[src/rtl/risc_v_pkg.sv]
// ---------------------------------------------------------------------------
// risc_v_pkg
// Shared types and constants for the memory arbiter.
//   arb_state_t : arbiter FSM states (IDLE, BUSY, RESP)
//   REQ_I/REQ_D : requester ids used for the access owner and last grant
// ---------------------------------------------------------------------------
package risc_v_pkg;

  typedef enum logic [1:0] {
    IDLE = 2'd0,
    BUSY = 2'd1,
    RESP = 2'd2
  } arb_state_t;

  localparam logic REQ_I = 1'b0;
  localparam logic REQ_D = 1'b1;

endpackage

[src/rtl/arb_timeout_ctr.sv]
// ---------------------------------------------------------------------------
// arb_timeout_ctr
// Watchdog counter for a memory access. It counts enabled cycles from 0.
// It flags expiry when the count reaches TIMEOUT-1.
// Ports:
//   clk       : clock, rising edge
//   reset     : asynchronous active-low reset
//   i_clear   : synchronous clear of the count to 0
//   i_enable  : count this cycle
//   o_expired : count == TIMEOUT-1
// ---------------------------------------------------------------------------
module arb_timeout_ctr #(
  parameter int TIMEOUT = 16
) (
  input  logic clk,
  input  logic reset,
  input  logic i_clear,
  input  logic i_enable,
  output logic o_expired
);

  localparam logic [7:0] LAST_COUNT = 8'(TIMEOUT - 1);

  logic [7:0] r_count;
  logic       w_expired;

  assign w_expired = (r_count == LAST_COUNT);
  assign o_expired = w_expired;

  // Count register. It holds at the expiry value instead of wrapping.
  always_ff @(posedge clk or negedge reset) begin
    if (!reset) begin
      r_count <= 8'd0;
    end else if (i_clear) begin
      r_count <= 8'd0;
    end else if (i_enable && !w_expired) begin
      r_count <= r_count + 8'd1;
    end else begin
      r_count <= r_count;
    end
  end

endmodule

[src/rtl/mem_arbiter.sv]
// ---------------------------------------------------------------------------
// mem_arbiter
// Shares one single-ported memory between the instruction-fetch (i_*) port
// and the load/store (d_*) port. Each access follows the same sequence:
//   IDLE : grant one request
//   BUSY : wait for mem_ack, or abort when the watchdog expires
//   RESP : pulse the owner's rvalid (plus err on abort), then return to IDLE
// Ports:
//   clk, reset                        clock, async active-low reset
//   i_valid/i_addr/i_ready            fetch request channel
//   i_rvalid/i_rdata                  fetch response
//   d_valid/d_we/d_addr/d_wdata/d_ready  load/store request channel
//   d_rvalid/d_rdata                  load/store response (d_rdata 0 for stores)
//   mem_req/mem_we/mem_addr/mem_wdata memory request, held through BUSY
//   mem_ack/mem_rdata                 memory completion and read data
//   err                               one-cycle pulse on watchdog abort
// ---------------------------------------------------------------------------
module mem_arbiter
  import risc_v_pkg::*;
#(
  parameter int WORD_LENGTH = 32,
  parameter int ADDR_WIDTH  = 32,
  parameter int TIMEOUT     = 16
) (
  input  logic                   clk,
  input  logic                   reset,
  input  logic                   i_valid,
  input  logic [ADDR_WIDTH-1:0]  i_addr,
  output logic                   i_ready,
  output logic                   i_rvalid,
  output logic [WORD_LENGTH-1:0] i_rdata,
  input  logic                   d_valid,
  input  logic                   d_we,
  input  logic [ADDR_WIDTH-1:0]  d_addr,
  input  logic [WORD_LENGTH-1:0] d_wdata,
  output logic                   d_ready,
  output logic                   d_rvalid,
  output logic [WORD_LENGTH-1:0] d_rdata,
  output logic                   mem_req,
  output logic                   mem_we,
  output logic [ADDR_WIDTH-1:0]  mem_addr,
  output logic [WORD_LENGTH-1:0] mem_wdata,
  input  logic                   mem_ack,
  input  logic [WORD_LENGTH-1:0] mem_rdata,
  output logic                   err
);

  localparam logic [WORD_LENGTH-1:0] ZERO_WORD = {WORD_LENGTH{1'b0}};

  arb_state_t r_state;
  arb_state_t w_next_state;

  logic                   r_owner;
  logic                   r_last_grant;
  logic                   r_abort;
  logic                   r_mem_we;
  logic [ADDR_WIDTH-1:0]  r_mem_addr;
  logic [WORD_LENGTH-1:0] r_mem_wdata;
  logic [WORD_LENGTH-1:0] r_i_rdata;
  logic [WORD_LENGTH-1:0] r_d_rdata;

  logic w_grant_i;
  logic w_grant_d;
  logic w_expired;
  logic w_busy;
  logic w_resp;

  assign w_busy = (r_state == BUSY);
  assign w_resp = (r_state == RESP);

  arb_timeout_ctr #(
    .TIMEOUT (TIMEOUT)
  ) u_timeout_ctr (
    .clk       (clk),
    .reset     (reset),
    .i_clear   (!w_busy),
    .i_enable  (w_busy),
    .o_expired (w_expired)
  );

  // State register.
  always_ff @(posedge clk or negedge reset) begin
    if (!reset) begin
      r_state <= IDLE;
    end else begin
      r_state <= w_next_state;
    end
  end

  // Grant selection and next-state logic. On a tie, the grant goes to the
  // requester that did not win last time.
  always_comb begin
    w_next_state = r_state;
    w_grant_i    = 1'b0;
    w_grant_d    = 1'b0;
    case (r_state)
      IDLE: begin
        if (d_valid && (!i_valid || (r_last_grant == REQ_I))) begin
          w_grant_d    = 1'b1;
          w_next_state = BUSY;
        end else if (i_valid) begin
          w_grant_i    = 1'b1;
          w_next_state = BUSY;
        end else begin
          w_next_state = IDLE;
        end
      end
      BUSY: begin
        if (mem_ack || w_expired) begin
          w_next_state = RESP;
        end else begin
          w_next_state = BUSY;
        end
      end
      RESP: begin
        w_next_state = IDLE;
      end
      default: begin
        w_next_state = IDLE;
      end
    endcase
  end

  // Request capture on a grant: the memory request, the owner and the
  // arbitration history.
  always_ff @(posedge clk or negedge reset) begin
    if (!reset) begin
      r_mem_we     <= 1'b0;
      r_mem_addr   <= {ADDR_WIDTH{1'b0}};
      r_mem_wdata  <= ZERO_WORD;
      r_owner      <= REQ_I;
      r_last_grant <= REQ_D;
    end else if (w_grant_d) begin
      r_mem_we     <= d_we;
      r_mem_addr   <= d_addr;
      r_mem_wdata  <= d_wdata;
      r_owner      <= REQ_D;
      r_last_grant <= REQ_D;
    end else if (w_grant_i) begin
      r_mem_we     <= 1'b0;
      r_mem_addr   <= i_addr;
      r_mem_wdata  <= ZERO_WORD;
      r_owner      <= REQ_I;
      r_last_grant <= REQ_I;
    end else begin
      r_mem_we     <= r_mem_we;
      r_mem_addr   <= r_mem_addr;
      r_mem_wdata  <= r_mem_wdata;
      r_owner      <= r_owner;
      r_last_grant <= r_last_grant;
    end
  end

  // Response capture in BUSY. Ack has priority over a simultaneous expiry.
  // A store or an aborted access returns 0.
  always_ff @(posedge clk or negedge reset) begin
    if (!reset) begin
      r_i_rdata <= ZERO_WORD;
      r_d_rdata <= ZERO_WORD;
      r_abort   <= 1'b0;
    end else if (w_busy && mem_ack) begin
      r_abort <= 1'b0;
      if (r_owner == REQ_D) begin
        r_d_rdata <= r_mem_we ? ZERO_WORD : mem_rdata;
        r_i_rdata <= r_i_rdata;
      end else begin
        r_i_rdata <= mem_rdata;
        r_d_rdata <= r_d_rdata;
      end
    end else if (w_busy && w_expired) begin
      r_abort <= 1'b1;
      if (r_owner == REQ_D) begin
        r_d_rdata <= ZERO_WORD;
        r_i_rdata <= r_i_rdata;
      end else begin
        r_i_rdata <= ZERO_WORD;
        r_d_rdata <= r_d_rdata;
      end
    end else if (w_resp) begin
      r_abort   <= r_abort;
      r_i_rdata <= r_i_rdata;
      r_d_rdata <= r_d_rdata;
    end else begin
      r_abort   <= 1'b0;
      r_i_rdata <= r_i_rdata;
      r_d_rdata <= r_d_rdata;
    end
  end

  // The ready outputs are gated by reset so that every output drops as soon
  // as reset is asserted, even while a requester keeps valid high.
  assign i_ready   = reset & w_grant_i;
  assign d_ready   = reset & w_grant_d;

  assign mem_req   = w_busy;
  assign mem_we    = r_mem_we;
  assign mem_addr  = r_mem_addr;
  assign mem_wdata = r_mem_wdata;

  assign i_rvalid  = w_resp & (r_owner == REQ_I);
  assign d_rvalid  = w_resp & (r_owner == REQ_D);
  assign err       = w_resp & r_abort;
  assign i_rdata   = r_i_rdata;
  assign d_rdata   = r_d_rdata;

endmodule

[config.mk]
export PLATFORM = asap7
export DESIGN_NAME = mem_arbiter
export DESIGN_NICKNAME = d
export VERILOG_FILES = /design/src/rtl/risc_v_pkg.sv /design/src/rtl/arb_timeout_ctr.sv /design/src/rtl/mem_arbiter.sv
export SDC_FILE = /design/constraint.sdc
export NUM_CORES = 1
export LEC_CHECK = 0
export BUFFER_PORTS_ARGS = -buffer_cell BUFx2_ASAP7_75t_R
export CAP_MARGIN = 20
export CORE_ASPECT_RATIO = 0.5
export CORE_MARGIN = 1.2
export CORE_UTILIZATION = 45
export CORNER = TC
export DETAILED_ROUTE_END_ITERATION = 10
export GPL_TIMING_DRIVEN = 1
export MAX_ROUTING_LAYER = M5
export PLACE_DENSITY = 0.85
export RECOVER_POWER = 100
export SYNTH_ARGS = -nofsm -noshare
export SYNTH_HDL_FRONTEND = slang
export SYNTH_SLANG_ARGS = --single-unit
export TNS_END_PERCENT = 50
[constraint.sdc]
# times in ps, capacitances in fF
create_clock -name clk -period 620 [get_ports clk]
set_input_delay 93 -clock clk [delete_from_list [all_inputs] [get_ports clk]]
set_output_delay 93 -clock clk [all_outputs]
set_load 1 [all_outputs]
==> impl_metrics.yaml, run 1 <==
clock_tree:
  cts_buffers: 17
  cts_hold_buf: 0
  h-tree-depth: 4
  max-clock-path-buffers: 2
  clkSlewWorstSetupHoldPaths_ps: 19
  cts_root_buf: "BUFx4"
  cts.repair.resized: 0
  post-cts-setup-buffers: 0
  tritoncts: "done"
  clkSinkCount: 142
  worstSkewPairLatency_ps: 84
sta:
  worst_slew_pin_slew_ps: 435
  finalMaxSlewViolations: 101
  slew_headroom_pct: -35.9
  final.setup.tns_ps: 0
  finalHoldViolCount: 0
  max_freq_ghz: 2.23
  whs_ps: 30.2
  rsz0062_at_grt: "no"
  fin_crit_sh_pct: 72.4
  skew_ps: 6.02
  finalSetupViolations: 0
  min_period_ps: 449
logic_synthesis:
  syn-cell-area_um2: 89.6
  yosysUniqueCellTypes: 28
  avgSynthCellArea_um2: 0.161
  synth_cells: 557
  ys_seq_elements: 142
  ys_seq_area_share_pct: 60.1
  ys_warn_count: 1
  synth-main-ff-cell: "DFFASRHQNx1"
  ys_async_sr_fraction_pct: 100
final_layout:
  stdcell_area_um2: 119
  layout_commonest_cell: "BUFx2"
  nets: 1083
  antennaDiodeCount: 0
  final_cell_mix: "BUFx2, DFFASRHQNx1, TIEHIx1"
  area_growth_pct: 33.1
  drive_gt1_share_pct: 36.3
critical_path:
  worstPathCellList: "BUFx2, OAI21x1, BUFx2, OR3x1, OA211x2"
  cpMostUsedCell: "BUFx2"
  cp-end-kind: "flop"
  crit_path_start_kind: "input pin"
  cp_max_fo: 73
  crit_arrival_ps: 507
  slowest_delay_ps: 158
  critical_path_class: "in -> reg"
  cp.required_ps: 678
  cp_slowest_cell: "BUFx2"
  rr_worst_depth: 5
floorplanning:
  start_util_pct: 46.4
  io_pins: 269
  dieArea_um2: 277
  fp-row-count: 36
  dieWidth_um: 22.4
  core_um2: 193
  die_y_um: 12.4
pwr:
  swShare_pct: 34.1
  seqPwrFrac_pct: 39.1
  ir_drop_v: 0.00270
  switchingPower_uw: 433
  leakage_uw: 0.0725
  clkPwrFrac_pct: 19.9
  power_density_nw_per_um2: 10600
  power_frac_comb_pct: 41.1
  intPower_uw: 836
worst_hold_path:
  hp-class: "in -> reg"
  hold-path-cell-count: 2
placement:
  io_buffers: 268
  gp_congestion: 0.626
  postPlaceCellArea_um2: 115
  dp_hpwl_um: 1680
routing:
  wl_m2_um: 736
  drtAntennaViolNets: 0
  drt_iter0_markers: 210
  wl_m3_um: 1100
  vias: 7011
  drc: 0
  detail_route.wirelength_um: 2290
  wl_per_cell_um: 2.21
  vias_per_cell: 6.78
  wl_m4_um: 210
  dr.pass1.iters: 4
global_route:
  grt_pass1_vias: 6827
  grt_pass1_wl_um: 3530
  grt_max_degree: 101
  grt-ovfl-total: 0
  grt_usage_pct: 12.9
run:
  maxCapViolations: 0
run_status:
  violations: "slew limit"
  outcome: "finished, violations left"
## stage by stage
step / instances / total power [uW] / utilization (%) / setup WS (ps)
after floorplan: 698 / 838 / - / 311
after global placement: 1002 / 1010 / 59.3 / 205
after detailed placement: 1002 / 1020 / 59.3 / 198
after CTS: 1034 / 1270 / 61.9 / 181
after global routing: 1034 / 1310 / 61.8 / 168
final: 1034 / 1270 / 61.8 / 171
## per-layer routing
metal  vias up  part of all wire [%]  global-route usage (%)
M1        2515                     -                       -
M2        3706                    32                    20.3
M3         574                    48                    20.1
M4         216                   9.2                    3.04
M5           0                    10                    5.42
M6           0                     0                       -
M7           -                     0                       -
## cells in the mapped netlist, types with 4 or more instances
| library cell | instances | area, um2 |
|---|---|---|
| DFFASRHQNx1 | 142 | 53.8 |
| AND2x2 | 5 | 0.437 |
| INVx1 | 136 | 5.95 |
| OAI21x1 | 4 | 0.467 |
| OA211x2 | 35 | 4.08 |
| AO22x1 | 64 | 8.40 |
| NAND2x1 | 37 | 3.24 |
| OR3x1 | 34 | 2.97 |
| AO32x1 | 33 | 3.85 |
| AND3x1 | 8 | 0.700 |
| BUFx2 | 29 | 2.11 |
| BUFx3 | 4 | 0.350 |
| BUFx6f | 4 | 0.583 |
## flip-flops by register name (all words and copies together), names as in the netlist
name and cells:
d_rdata 32, i_rdata 32, mem_addr 32, mem_wdata 32, mem_we 1, r_abort 1
r_last_grant 1, r_owner 1, r_state 2, u_timeout_ctr.r_count 8
## power by group through the flow
stage / sequential, uW / combinational [uW] / clock (uW)
2_1_floorplan: 491 / 347 / 0
3_3_place_gp: 499 / 511 / 0
3_5_place_dp: 501 / 520 / 0
4_1_cts: 496 / 522 / 254
5_1_grt: 502 / 549 / 263
6_report: 496 / 521 / 252
## critical path, delay by kind of cell
kind	cells	cell delay (ps)
AND/OR/NAND/NOR	1	42
AO/OA/AOI/OAI	2	127
buffers and inverters	2	215
## final timing paths
| kind | startpoint | end | slack (ps) |
|---|---|---|---|
| worst max register to register | r_state[0] | mem_addr[19] | 175 |
| worst min register to register | r_abort | r_abort | 60 |
| min in group asynchronous | reset | d_rdata[19] | 46 |
| worst max-delay path | d_valid | mem_addr[19] | 171 |
| max in group asynchronous | reset | mem_wdata[15] | 300 |
| worst min-delay path | mem_rdata[30] | d_rdata[30] | 30 |
## logic make-up (layout without fill, tap and decap cells)
group           count (synthesis)  in the layout  synth area share [%]
compound gates                141            141                  19.5
xor+xnor                        2              2                 0.358
buf+inv                       174            438                  10.2
flops                         142            142                  60.1
other cells                     1            142                0.0488
simple gates                   97             97                  9.89
## area by class of cell
| class | instances | area, um2 |
|---|---|---|
| clock inverters | 11 | 1.01 |
| multi-input cells | 240 | 26.6 |
| tie cells | 142 | 6.21 |
| inverters | 136 | 5.95 |
| well taps | 72 | 2.10 |
| clock buffers | 21 | 3.92 |
| fillers | 976 | 73.9 |
| flip-flops and latches | 142 | 53.8 |
| repair buffers | 270 | 19.7 |
No activity file was read; power rests on OpenSTA's default activity.
==> run 2, diff against run 1 <==
==> constraint.sdc (replaced) <==
# times in ps, capacitances in fF
create_clock -name clk -period 450 [get_ports clk]
set_input_delay 67.5 -clock clk [delete_from_list [all_inputs] [get_ports clk]]
set_output_delay 67.5 -clock clk [all_outputs]
set_load 1 [all_outputs]
==> run 2 against run 1 <==
  * Non-clock buffer count rose by 4
  * Sequential share of layout area shrank 0.15 points
  * Wire length down 1.3%
  * Critical endpoint is now d_ready
  * Register-to-register slack got worse by 110 ps
  * The run ends with capacitance limit, slew limit unresolved
==> impl_metrics.yaml, run 2 (synthesized netlist as in run 1, its figures left out) <==
final_layout:
  area_growth_pct: 33.5
  drive_gt1_share_pct: 36.5
  antennaDiodeCount: 0
  layout_commonest_cell: "BUFx2"
  fill_cells: 962
  final_cell_mix: "BUFx2, DFFASRHQNx1, TIEHIx1"
  nets: 1087
floorplanning:
  dieWidth_um: 22.4
  core_um2: 193
  die_y_um: 12.4
  io_pins: 269
  dieArea_um2: 277
  fp-row-count: 36
  start_util_pct: 46.4
sta:
  slew_headroom_pct: -60.8
  finalMaxSlewViolations: 150
  finalHoldViolCount: 0
  min_period_ps: 411
  skew_ps: 5.92
  finalSetupViolations: 0
  worst_slew_pin_slew_ps: 515
  rsz0062_at_grt: "no"
  fin_crit_sh_pct: 91.4
  whs_ps: 5.07
  final.setup.tns_ps: 0
  max_freq_ghz: 2.43
clock_tree:
  worstSkewPairLatency_ps: 83
  max-clock-path-buffers: 2
  tritoncts: "done"
  cts_root_buf: "BUFx4"
  clkSinkCount: 142
  cts_buffers: 17
  h-tree-depth: 4
  clkSlewWorstSetupHoldPaths_ps: 19
  cts.repair.resized: 0
global_route:
  grt-ovfl-total: 0
  grt_max_degree: 111
  gr-usage-m3_pct: 19.5
  grt.busiest_layer: "M3"
  grt_pass1_vias: 6701
  grtUsagem2_pct: 19.5
  grt_usage_pct: 12.7
  grt_pass1_wl_um: 3460
  gr-usage-m4_pct: 2.95
placement:
  gp_congestion: 0.620
  dp_hpwl_um: 1670
  io_buffers: 268
critical_path:
  r2r_start: "r_state[0]"
  cp_max_fo: 35
  cp.required_ps: 383
  rr_worst_depth: 5
  crit_arrival_ps: 344
  crit_path_start_kind: "flop"
  startpoint: "r_state[0]"
  critical_path_class: "reg -> out"
  r2r_slack_ps: 67
  cp-end-kind: "output port"
pwr:
  leakage_uw: 0.0730
  ir_drop_v: 0.00465
  power_density_nw_per_um2: 14600
routing:
  drtAntennaViolNets: 0
  wl_m4_um: 211
  vias_per_cell: 6.77
  wl_m3_um: 1080
  vias: 7029
  wl_m2_um: 705
  dr.pass1.iters: 3
  drt_iter0_markers: 161
  detail_route.wirelength_um: 2260
  wl_per_cell_um: 2.17
  drc: 0
worst_hold_path:
  hold-path-cell-count: 2
  min_from: "mem_rdata[27]"
  hp-class: "in -> reg"
run_status:
  outcome: "finished, violations left"
  violations: "capacitance limit, slew limit"
run:
  maxCapViolations: 1
run 2: layout make-up:
class                   instances  area, um2  area share, %
repair buffers                274       20.0           16.7
inverters                     136       5.95           4.97
tie cells                     142       6.21           5.19
clock inverters                11      0.991          0.828
multi-input cells             240       26.6           22.2
clock buffers                  21       4.02           3.36
flip-flops and latches        142       53.8           45.0
well taps                      72       2.10           1.75
run 2: critical path, stage by stage, from the launching register on:
cell and delay [ps]:
DFFASRHQNx1 77, AND2x2 37, OA211x2 83, AND2x2 43, BUFx2 21
run 2: repair_timing:
action / CTS / global route
hold buffers: 0 / 1
setup buffers: 0 / 0
endpoints found under the hold margin: 0 / 3
run 2: path summary, 6_finish.rpt:
| path | endpoint |
|---|---|
| setup / recovery | d_ready |
| hold / removal | i_rdata[27] |
| setup reg to reg | mem_addr[4] |
| hold reg to reg | r_abort |
| max in group asynchronous | mem_addr[1] |
| min in group asynchronous | mem_wdata[31] |
run 2: stage by stage:
step                      setup WS (ps)  total power (uW)  cells  utilization [%]  cell area [um2]
final                              38.7              1750   1038             62.0              120
after detailed placement            123              1410   1005             59.5              115
after floorplan                     179              1150    698                -             95.8
after global placement              131              1390   1005             59.5              115
after global routing               26.9              1820   1038             62.0              120
after CTS                          38.9              1760   1037             62.1              120
run 2: power breakdown:
part / switching (uW) / internal (uW)
Combinational: 355 / 362
Clock: 156 / 195
Sequential: 79.7 / 602
Total: 591 / 1160
run 2: layer usage:
layer	up-vias	part of all wire [%]
M7	-	0
M6	0	0
M5	0	12
M4	208	9.4
M3	572	48
M2	3726	31
M1	2523	-
==> run 3, diff against run 2 <==
--- a/config.mk
+++ b/config.mk
@@ -7,7 +7,6 @@
 export LEC_CHECK = 0
 export BUFFER_PORTS_ARGS = -buffer_cell BUFx2_ASAP7_75t_R
 export CAP_MARGIN = 20
-export CORE_ASPECT_RATIO = 0.5
 export CORE_MARGIN = 1.2
 export CORE_UTILIZATION = 45
 export CORNER = TC
==> run 3 against run 2 <==
  * The run still ends with capacitance limit, slew limit unresolved
  * Critical endpoint unchanged
  * Register-to-register slack got worse by 9 ps
  * Utilization increased by 0.62 points
  * Design area increased by 1.1%
  * Critical path type unchanged
  * Clock-buffer cell count decreased by 3
  * Highest routed layer unchanged
==> impl_metrics.yaml, run 3 (synthesized netlist as in run 1, its figures left out) <==
run_status:
  outcome: "finished, violations left"
  violations: "capacitance limit, slew limit"
final_layout:
  nets: 1089
  drive_gt1_share_pct: 36.7
  area_growth_pct: 35.0
  layout_commonest_cell: "BUFx2"
  final-instance-count-excl-fill: 1070
  final_util_pct: 62.6
  antennaDiodeCount: 0
  final_cell_mix: "BUFx2, DFFASRHQNx1, TIEHIx1"
clock_tree:
  clkSinkCount: 142
  worstSkewPairLatency_ps: 82
  max-clock-path-buffers: 2
  clkSlewWorstSetupHoldPaths_ps: 18
  cts_root_buf: "BUFx4"
  tritoncts: "done"
  h-tree-depth: 4
  cts.repair.resized: 0
  cts_buffers: 17
global_route:
  grt.busiest_layer: "M2"
  grt_max_degree: 118
  grt_usage_pct: 13.2
  gr-usage-m3_pct: 17.0
  grtUsagem2_pct: 23.1
  grt_pass1_vias: 6593
  gr-usage-m4_pct: 7.21
  grt-ovfl-total: 0
  grt_pass1_wl_um: 3500
routing:
  wl_m2_um: 767
  drt_iter0_markers: 213
  wl_m3_um: 921
  wl_per_cell_um: 2.11
  dr.pass1.iters: 4
  drtAntennaViolNets: 0
  detail_route.wirelength_um: 2260
  vias_per_cell: 6.53
  vias: 6989
  wl_m4_um: 456
  drc: 0
critical_path:
  rr_worst_depth: 5
  crit_path_start_kind: "flop"
  slowest_delay_ps: 80
  r2r_end: "mem_addr[31]"
  r2r_start: "r_state[0]"
  cp.required_ps: 383
  cp_max_fo: 35
  cpMostUsedCell: "AND2x2"
  crit_arrival_ps: 342
  cp-end-kind: "output port"
  cp_slowest_cell: "OA211x2"
  worstPathCellList: "AND2x2, OA211x2, AND2x2, BUFx2"
  critical_path_class: "reg -> out"
  r2r_slack_ps: 58
floorplanning:
  core_um2: 193
  start_util_pct: 46.4
  die_y_um: 16.5
  dieWidth_um: 16.5
  io_pins: 269
  dieArea_um2: 273
  fp-row-count: 51
sta:
  whs_ps: 5.35
  skew_ps: 4.78
  min_period_ps: 410
  finalSetupViolations: 0
  slew_headroom_pct: -61.2
  final.setup.tns_ps: 0
  finalMaxSlewViolations: 200
  finalHoldViolCount: 0
  max_freq_ghz: 2.44
  rsz0062_at_grt: "no"
  worst_slew_pin_slew_ps: 516
  fin_crit_sh_pct: 91.1
pwr:
  power_density_nw_per_um2: 14400
  ir_drop_v: 0.00511
  leakage_uw: 0.0730
run:
  maxCapViolations: 1
placement:
  dp_hpwl_um: 1660
  io_buffers: 268
  gp_congestion: 0.612
  place_inst: 1036
worst_hold_path:
  hp-class: "in -> reg"
  whs_endpoint: "mem_wdata[25]"
  min_from: "d_wdata[25]"
  hold-path-cell-count: 2
[run 3: cell types whose count changed in the layout (fill, tap and decap cells not counted), sizes merged]
cell	delta
INV	+1
CKINVDC	+2
BUF	-1
[run 3: final cells by class]
class / count / area, um2
Tap cell: 102 / 2.97
Clock buffer: 18 / 3.57
Tie cell: 142 / 6.21
Multi-Input combinational cell: 240 / 26.6
Inverter: 136 / 5.95
Fill cell: 962 / 72.3
Sequential cell: 142 / 53.8
Timing Repair Buffer: 276 / 20.1
Clock inverter: 14 / 1.74
[run 3: critical path, delay by kind of cell (launching register included)]
kind / cells / cell delay (ps)
DFF: 1 / 77
and+or+nand+nor: 2 / 79
AOI/OAI and AO/OA: 1 / 80
buffers and inverters: 1 / 21
[run 3: through the flow]
step / worst slack [ps] / instance area (um2) / power, uW
floorplan: 179 / 95.8 / 1150
finish: 40.2 / 121 / 1750
global route: 24.9 / 121 / 1820
global placement: 130 / 116 / 1400
detailed placement: 129 / 116 / 1410
CTS: 38.9 / 121 / 1750
[run 3: worst max-delay path by stage]
stage | startpoint | endpoint | slack (ps) | cells past startpoint
2_1_floorplan | r_state[0] | d_ready | 179 | 5
3_3_place_gp | r_state[0] | d_ready | 130 | 4
3_5_place_dp | r_state[0] | d_ready | 129 | 4
4_1_cts | r_state[0] | d_ready | 39 | 4
5_1_grt | r_state[0] | d_ready | 25 | 4
6_report | r_state[0] | d_ready | 40 | 4
[run 3: metal layers]
layer,up-vias,part of all wire [%]
M1,2527,-
M2,3721,34
M3,631,41
M4,110,20
M5,0,5.0
M6,0,0
M7,-,0
[run 3: where the power goes]
group | internal, uW | leakage (uW) | total [uW] | switching [uW]
Combinational | 364 | 0.0423 | 721 | 357
Sequential | 602 | 0.0237 | 682 | 80.1
Clock | 181 | 0.00693 | 346 | 165
Total | 1150 | 0.0730 | 1750 | 601
[run 3: what timing repair did]
item | CTS | global route
hold buffers | 1 | 1
endpoints found under the hold margin | 24 | 3
setup buffers | 0 | 0
